$ cat config.mk
export PLATFORM = ihp-sg13g2
export DESIGN_NAME = vecmat_seq_ctrl
export DESIGN_NICKNAME = d
export VERILOG_FILES = /design/src/rtl/vecmat_seq_ctrl.sv
export SDC_FILE = /design/constraint.sdc
export NUM_CORES = 2
export LEC_CHECK = 0
export BUFFER_PORTS_ARGS = -buffer_cell sg13g2_buf_2
export CORE_UTILIZATION = 35
export DETAILED_ROUTE_END_ITERATION = 6
export PLACE_DENSITY = 0.59
export RECOVER_POWER = 100
export SYNTH_ARGS = -nofsm -noshare
export SYNTH_HDL_FRONTEND = slang
export SYNTH_SLANG_ARGS = --single-unit
$ cat constraint.sdc
create_clock -name clk -period 9.3 [get_ports clk]
set_input_delay 0.93 -clock clk [delete_from_list [all_inputs] [get_ports clk]]
set_output_delay 0.93 -clock clk [all_outputs]
set_load 0.01 [all_outputs]
$ cat src/rtl/vecmat_seq_ctrl.sv
// vecmat_seq_ctrl: sequential 1xN by NxM vector-matrix product.
// One row of M multipliers is reused over N cycles. Weight rows come from an
// external synchronous memory (data valid one cycle after row_rd), and per-column
// sums accumulate modulo 2^BW_OUT. The finished row is offered on a valid/ready port.
module vecmat_seq_ctrl #(
   parameter int N      = 4,
   parameter int M      = 4,
   parameter int BW     = 16,
   parameter int BW_OUT = 32,
   parameter int AW     = (N > 1) ? $clog2(N) : 1
) (
   input  logic                  clk,
   input  logic                  rst_n,
   input  logic                  in_valid,
   output logic                  in_ready,
   input  logic [N*BW-1:0]       vectorA_bus,
   input  logic                  abort,
   output logic                  row_rd,
   output logic [AW-1:0]         row_addr,
   input  logic [M*BW-1:0]       row_data,
   output logic                  out_valid,
   input  logic                  out_ready,
   output logic [M*BW_OUT-1:0]   result_bus,
   output logic                  busy
);

   typedef enum logic [1:0] {IDLE, RUN, DRAIN, DONE} state_t;

   state_t                   state, state_nxt;
   logic [AW-1:0]            cnt;
   logic [AW-1:0]            k_d;
   logic                     rd_d;
   logic                     accept;
   logic                     kill;
   logic signed [BW-1:0]     a_reg [N];
   logic signed [BW_OUT-1:0] acc   [M];
   logic signed [BW-1:0]     a_sel;

   assign accept = (state == IDLE) && in_valid;
   assign kill   = (state != IDLE) && abort;
   assign a_sel  = a_reg[k_d];

   // State register.
   always_ff @(posedge clk or negedge rst_n) begin
      if (!rst_n) state <= IDLE;
      else        state <= state_nxt;
   end

   // Next-state and handshake/strobe outputs; abort wins over every other exit.
   always_comb begin
      state_nxt = state;
      in_ready  = 1'b0;
      row_rd    = 1'b0;
      out_valid = 1'b0;
      busy      = (state != IDLE);
      case (state)
         IDLE: begin
            in_ready = 1'b1;
            if (in_valid) state_nxt = RUN;
         end
         RUN: begin
            row_rd = !abort;
            if (abort)                           state_nxt = IDLE;
            else if (cnt == AW'(N - 1))          state_nxt = DRAIN;
         end
         DRAIN: begin
            state_nxt = abort ? IDLE : DONE;
         end
         DONE: begin
            // An aborted result is discarded, so it is never offered as valid.
            out_valid = !abort;
            if (abort)          state_nxt = IDLE;
            else if (out_ready) state_nxt = IDLE;
         end
         default: state_nxt = IDLE;
      endcase
   end

   assign row_addr = (state == RUN) ? cnt : '0;

   // Row counter: counts through RUN, parked at zero everywhere else.
   always_ff @(posedge clk or negedge rst_n) begin
      if (!rst_n)                                  cnt <= '0;
      else if (state == RUN && state_nxt == RUN)   cnt <= cnt + 1'b1;
      else                                         cnt <= '0;
   end

   // Read pipeline: remembers which row the memory is returning this cycle.
   always_ff @(posedge clk or negedge rst_n) begin
      if (!rst_n) begin
         rd_d <= 1'b0;
         k_d  <= '0;
      end else begin
         rd_d <= row_rd;
         k_d  <= cnt;
      end
   end

   genvar gi;

   // Input vector latch: captured only at the accept edge.
   generate
      for (gi = 0; gi < N; gi++) begin : g_a
         always_ff @(posedge clk or negedge rst_n) begin
            if (!rst_n)      a_reg[gi] <= '0;
            else if (accept) a_reg[gi] <= vectorA_bus[(N-gi)*BW-1 -: BW];
         end
      end
   endgenerate

   // Per-column multiply-accumulate lane.
   generate
      for (gi = 0; gi < M; gi++) begin : g_col
         logic signed [BW-1:0]     w_elem;
         logic signed [2*BW-1:0]   prod;
         logic signed [BW_OUT-1:0] prod_ext;

         assign w_elem = row_data[(M-gi)*BW-1 -: BW];
         assign prod   = a_sel * w_elem;

         if (BW_OUT > 2*BW) begin : g_sext
            assign prod_ext = {{(BW_OUT-2*BW){prod[2*BW-1]}}, prod};
         end else if (BW_OUT == 2*BW) begin : g_same
            assign prod_ext = prod;
         end else begin : g_trunc
            assign prod_ext = prod[BW_OUT-1:0];
         end

         // Clearing (accept or abort) takes priority over a pending row.
         always_ff @(posedge clk or negedge rst_n) begin
            if (!rst_n)              acc[gi] <= '0;
            else if (kill || accept) acc[gi] <= '0;
            else if (rd_d)           acc[gi] <= acc[gi] + prod_ext;
         end

         assign result_bus[(M-gi)*BW_OUT-1 -: BW_OUT] = (state == DONE) ? acc[gi] : '0;
      end
   endgenerate

endmodule

* After elaboration in Yosys (flattened, before gate mapping)
Index checks and enable logic that the tools add are counted.
** Cells by class
- $add $sub $neg :: 5
- Multiply operators :: 4
- Magnitude comparators :: 1
- Equal/unequal tests :: 5
- Mux-type cells :: 27
- Bitwise gates (word level) :: 1
- Reductions and logical operators :: 8
** Operators by type and width (number)
- 32-bit 2-to-1 mux :: 12
- 32-bit adder :: 4
- 16-bit by 16-bit multiplier with 32-bit output :: 4
- 16-bit binary-select mux with 2-bit select :: 1
- 16-bit 2-to-1 mux :: 2
- 2-bit 2-to-1 mux :: 8
- 2-bit case mux with 4 select lines :: 1
- 2-bit == test (second input constant) :: 3
- 2-bit by 1-bit == test with 1-bit output (second input constant) :: 2
- 2-bit nonzero test :: 2
- 3-bit greater-or-equal comparator (second input constant) :: 1
- 1-bit logical AND :: 3
- 1-bit 2-to-1 mux :: 3
- 2-bit inverter with 3-bit output :: 1
- 2-bit by 1-bit adder with 2-bit output (second input constant) :: 1
- 2-bit logical NOT :: 1
- 1-bit logical NOT :: 1
- 1-bit logical OR :: 1
** Word-level totals
- Register bits :: 199
- Input port bits :: 133
- Logic and storage cells :: 63

* Longest topological paths before layout
- Depth in word-level cells :: 8
- Mapped depth :: 47
- Depth with buffers taken out :: 31

* Worst setup path before layout
OpenSTA, ideal clock, no wires.
- Path kind :: input to register
- From :: input row_data[55]
- To :: register acc[127] (netlist name)
- Arrival :: 5184 ps
- Data required time :: 9176 ps
- Setup slack :: 3992 ps
- Stages :: 42
- Cells stage by stage :: buf_2 > and2_1 > buf_1 > a22oi_1 > buf_1 > xor2_1 > xnor2_1 > a21o_1 > buf_1 > and4_1 > buf_2 > or3_1 > nand4_1 > buf_1 > a22oi_1 > or3_1 > buf_2 > and2_1 > [6 not listed] > a221oi_1 > buf_2 > o21ai_1 > a21o_1 > a221oi_1 > a221oi_1 > buf_4 > a221oi_1 > nor4_1 > buf_4 > nor2_2 > inv_1 > a221oi_1 > a21o_1 > nand4_1 > xnor2_1 > a21oi_1 > nor2_1
** Between the ends
- Cells in the longest elaborated chain, start to end :: 4
** Ends and longest elaborated chain
- start, declared :: line 20 : input logic [M*BW-1:0] row_data,
- 16-bit by 16-bit multiplier with 32-bit output :: line 119 : assign prod = a_sel * w_elem;
- 32-bit adder :: line 133 : else if (rd_d) acc[gi] <= acc[gi] + prod_ext;
- 32-bit 2-to-1 mux :: line 133
- 32-bit 2-to-1 mux :: line 132 : else if (kill || accept) acc[gi] <= '0;
- end signal, assigned by index :: line 133
- end, declared :: line 36 : logic signed [BW_OUT-1:0] acc [M];
No other way between the ends. The select of a mux whose other input is x is not followed.
A chain may end at the register's enable or synchronous reset.

* Worst setup path in the final report
- From :: register k_d[0]
- To :: register acc[127] (netlist name)
** Between the ends
- Cells in the longest elaborated chain, start to end :: 8
** Ends and longest elaborated chain
- start, declared :: line 31 : logic [AW-1:0] k_d;
- start signal, assigned :: line 95 : k_d <= cnt;
- 2-bit inverter with 3-bit output (not written as such) :: line 41 : assign a_sel = a_reg[k_d];
- 16-bit binary-select mux with 2-bit select :: line 41
- 16-bit 2-to-1 mux (not written as such) (2 in a row) :: line 41
- 16-bit by 16-bit multiplier with 32-bit output :: line 119
- 32-bit adder :: line 133
- 32-bit 2-to-1 mux :: line 133
- 32-bit 2-to-1 mux :: line 132
No other way between the ends. The select of a mux whose other input is x is not followed.

==> flow_summary_export.csv <==
group,metric,value,unit
cells_and_area,syn_to_final_growth,-3.39,%
setup_path,rr_worst_depth,33,
placement,globalplace.congestion,0.542,
drt,vias,74900,
clocking,cts_sinks,199,
placement,dp.cells,11700,
setup_path,critPathMostFrequentCell,"a221oi_1",
clocking,clkLatencyLatePin,0.35,ns
floorplan,die_w,646,um
grt,grt_pass1_vias,71100,
setup_path,reg2reg_to,"acc[127]",
cells_and_area,final.fill_count,25700,
sta,rsz0062_at_grt,"false",
grt,antenna_found_initial,10,
worst_hold_path,worstHoldStart,"cnt[1]",
setup_path,critPathMaxFanout,8,
sta,final_max_slew_viol_count,0,
synthesis,synthFlopType,"dfrbpq_1",
floorplan,rows,161,
drt,drt_iter0_drc,4598,
cells_and_area,antennaDiodeCount,0,
sta,finalHoldViolCount,0,
sta,holdWs,0.254,ns
clocking,clockBufferDepth,3,
worst_hold_path,holdCritPathClass,"reg -> reg",
clocking,postCtsSetupBuffers,0,
sta,max_freq,0.136,GHz
synthesis,syn_area,0.131,mm^2
cells_and_area,drive_above_1_share,0.0172,
clocking,cts_tree,"done",
drt,antenna_left,0,
sta,relSlewSlack,0.732,
sta,drv_fanout,1,
setup_path,crit_buf_inv,4,
drt,avgViaCountPerCell,6.38,
setup_path,cpPeakStageDelay,0.52,ns
synthesis,synth_warnings,1,
outcome,status,"finished, violations left",
outcome,violations,"fanout limit",
floorplan,core_area,0.372,mm^2
synthesis,ys_types,41,
sta,timing.final.crit_period,7.37,ns
drt,first_pass_iters,6,
synthesis,ys_top_cells_by_count,"1724 x nand2_1, 1680 x xnor2_1, 1232 x buf_1",
clocking,cts_resized,0,
worst_hold_path,whs_endpoint,"k_d[1]",
setup_path,required,9.52,ns
synthesis,seq_area_frac_synth,0.0746,
floorplan,dieArea,0.417,mm^2
grt,track_usage,0.0988,
drt,wl,332,mm
clocking,numCtsBuffers,49,
setup_path,critPathKind,"reg -> reg",
cells_and_area,largest_reg_flops,128,
sta,tightest_slew,0.671,ns
grt,grt_pass1_wl,491,mm
synthesis,yosysMostFrequentCell,"nand2_1",
placement,io_buffer_count,266,
grt,grt_overflow_total,0,
synthesis,ys_ff_latch,199,
drt,route.detailed.drc,0,
floorplan,ios,267,
synthesis,synth_top_area_cell,"xnor2_1",
sta,setup_violations,0,
setup_path,rrSetupSlack,1.93,ns
cells_and_area,final_cells,11700,
synthesis,syn_nets,12400,
setup_path,cpLargestDelayFamily,"compound AO/OA/AOI/OAI gates",
worst_hold_path,min_path_cells,0,
clocking,cts-root-buf,"buf_16",
clocking,holdBufCountCts,0,
placement,dp_hpwl,280,mm
clocking,cts.clk_slew.worst_paths,0.03,ns
floorplan,taps,0,
synthesis,syn_area_per_cell,10.7,um^2
sta,tns,0,ns
cells_and_area,final_nets,11900,
synthesis,postSynthCellCount,12200,
drt,wl_per_cell,28.3,um
setup_path,crit_path_start_kind,"register",
clocking,htree_levels,5,
floorplan,start_util,0.352,
synthesis,netlist.area_leader.share,0.187,
setup_path,crit-reg2reg-launch,"k_d[0]",
job,maxCapViolations,0,
setup_path,critPathArrivalTime,7.58,ns
sta,finalCritPeriodShare,0.792,
setup_path,worstSetupEndpointType,"register",
synthesis,synthTopCellsByArea,"xnor2_1 19%, nand2_1 9.6%, o21ai_1 8.0%",
sta,clock_skew,0.0229,ns
floorplan,dieHeight,646,um
grt,grt_max_degree,17,
setup_path,cpMaxStageDelayCell,"nor4_1",
[placed cells by master, fill, tap and decap left out, types with 3 or more instances in the layout]
master / n
nor2_2: 7
nand2_2: 3
or4_1: 7
a221oi_1: 141
nor2_1: 1068
nor3_1: 142
dfrbpq_1: 199
o21ai_1: 1158
nand3_1: 230
and4_1: 26
a22oi_1: 360
nand2b_1: 285
or2_1: 253
and3_1: 33
xor2_1: 710
or3_1: 35
and2_1: 495
nand4_1: 93
nor2b_1: 271
inv_1: 373
xnor2_1: 1680
nor4_1: 16
a21o_1: 295
nand2_1: 1725
buf_1: 905
nand3b_1: 28
buf_2: 129
a21oi_2: 8
a21oi_1: 863
mux2_1: 126
buf_16: 49
mux4_1: 22
[worst max-delay path by stage]
stage	endpoint	from	cells after the start	slack [ns]
6_report	acc[127]	k_d[0]	33	1.93
5_1_grt	acc[127]	k_d[0]	33	1.29
4_1_cts	acc[127]	k_d[0]	33	1.98
3_5_place_dp	acc[127]	k_d[0]	33	2.06
3_3_place_gp	acc[127]	k_d[0]	33	2.23
2_1_floorplan	acc[127]	row_data[55]	42	3.99
[metal layers]
metal / routed length, um / track usage / part of all wire
Metal5: 436 / 0.000364 / 0.0013
Metal4: 17100 / 0.00310 / 0.052
Metal3: 157000 / 0.173 / 0.47
Metal2: 157000 / 0.223 / 0.47
[area by class of cell]
type / instances / area (um^2) / area share
inverter: 367 / 2000 / 0.0158
clock inverter: 7 / 38.1 / 0.000302
clock buffer: 49 / 2220 / 0.0176
timing repair buffer: 1034 / 7740 / 0.0613
sequential: 199 / 9750 / 0.0772
multi-input combinational: 10100 / 105000 / 0.828
[per-stage QoR]
| step | setup slack (ns) | utilization | instance area (um^2) |
|---|---|---|---|
| 2_1_floorplan | 3.99 | - | 131000 |
| 5_1_grt | 1.29 | 0.340 | 126000 |
| 6_report | 1.93 | 0.340 | 126000 |
| 4_1_cts | 1.98 | 0.341 | 127000 |
| 3_3_place_gp | 2.23 | 0.335 | 124000 |
| 3_5_place_dp | 2.06 | 0.335 | 124000 |
[logic make-up (layout without fill, tap and decap cells)]
logic type             after synthesis  in the layout  share of synthesized area
XOR/XNOR                          2390           2390                      0.265
multiplexers                       149            149                     0.0241
flip-flops                         199            199                     0.0746
buffers and inverters             1956           1457                      0.125
AO/OA/AOI/OAI                     2826           2826                      0.216
AND/OR/NAND/NOR                   4720           4720                      0.295
[worst register-to-register path: cells and delay by family, from the launching register on]
family	cells	stage delay [ns]
buffers and inverters	4	1.14
DFF	1	0.35
xor gates and xnor gates	7	1.20
and+or+nand+nor	6	1.10
muxes	1	0.34
AOI/OAI and AO/OA	15	3.11
Power is not shown: default switching activity piles up to over one toggle a cycle in this logic, so the estimate is an artifact.
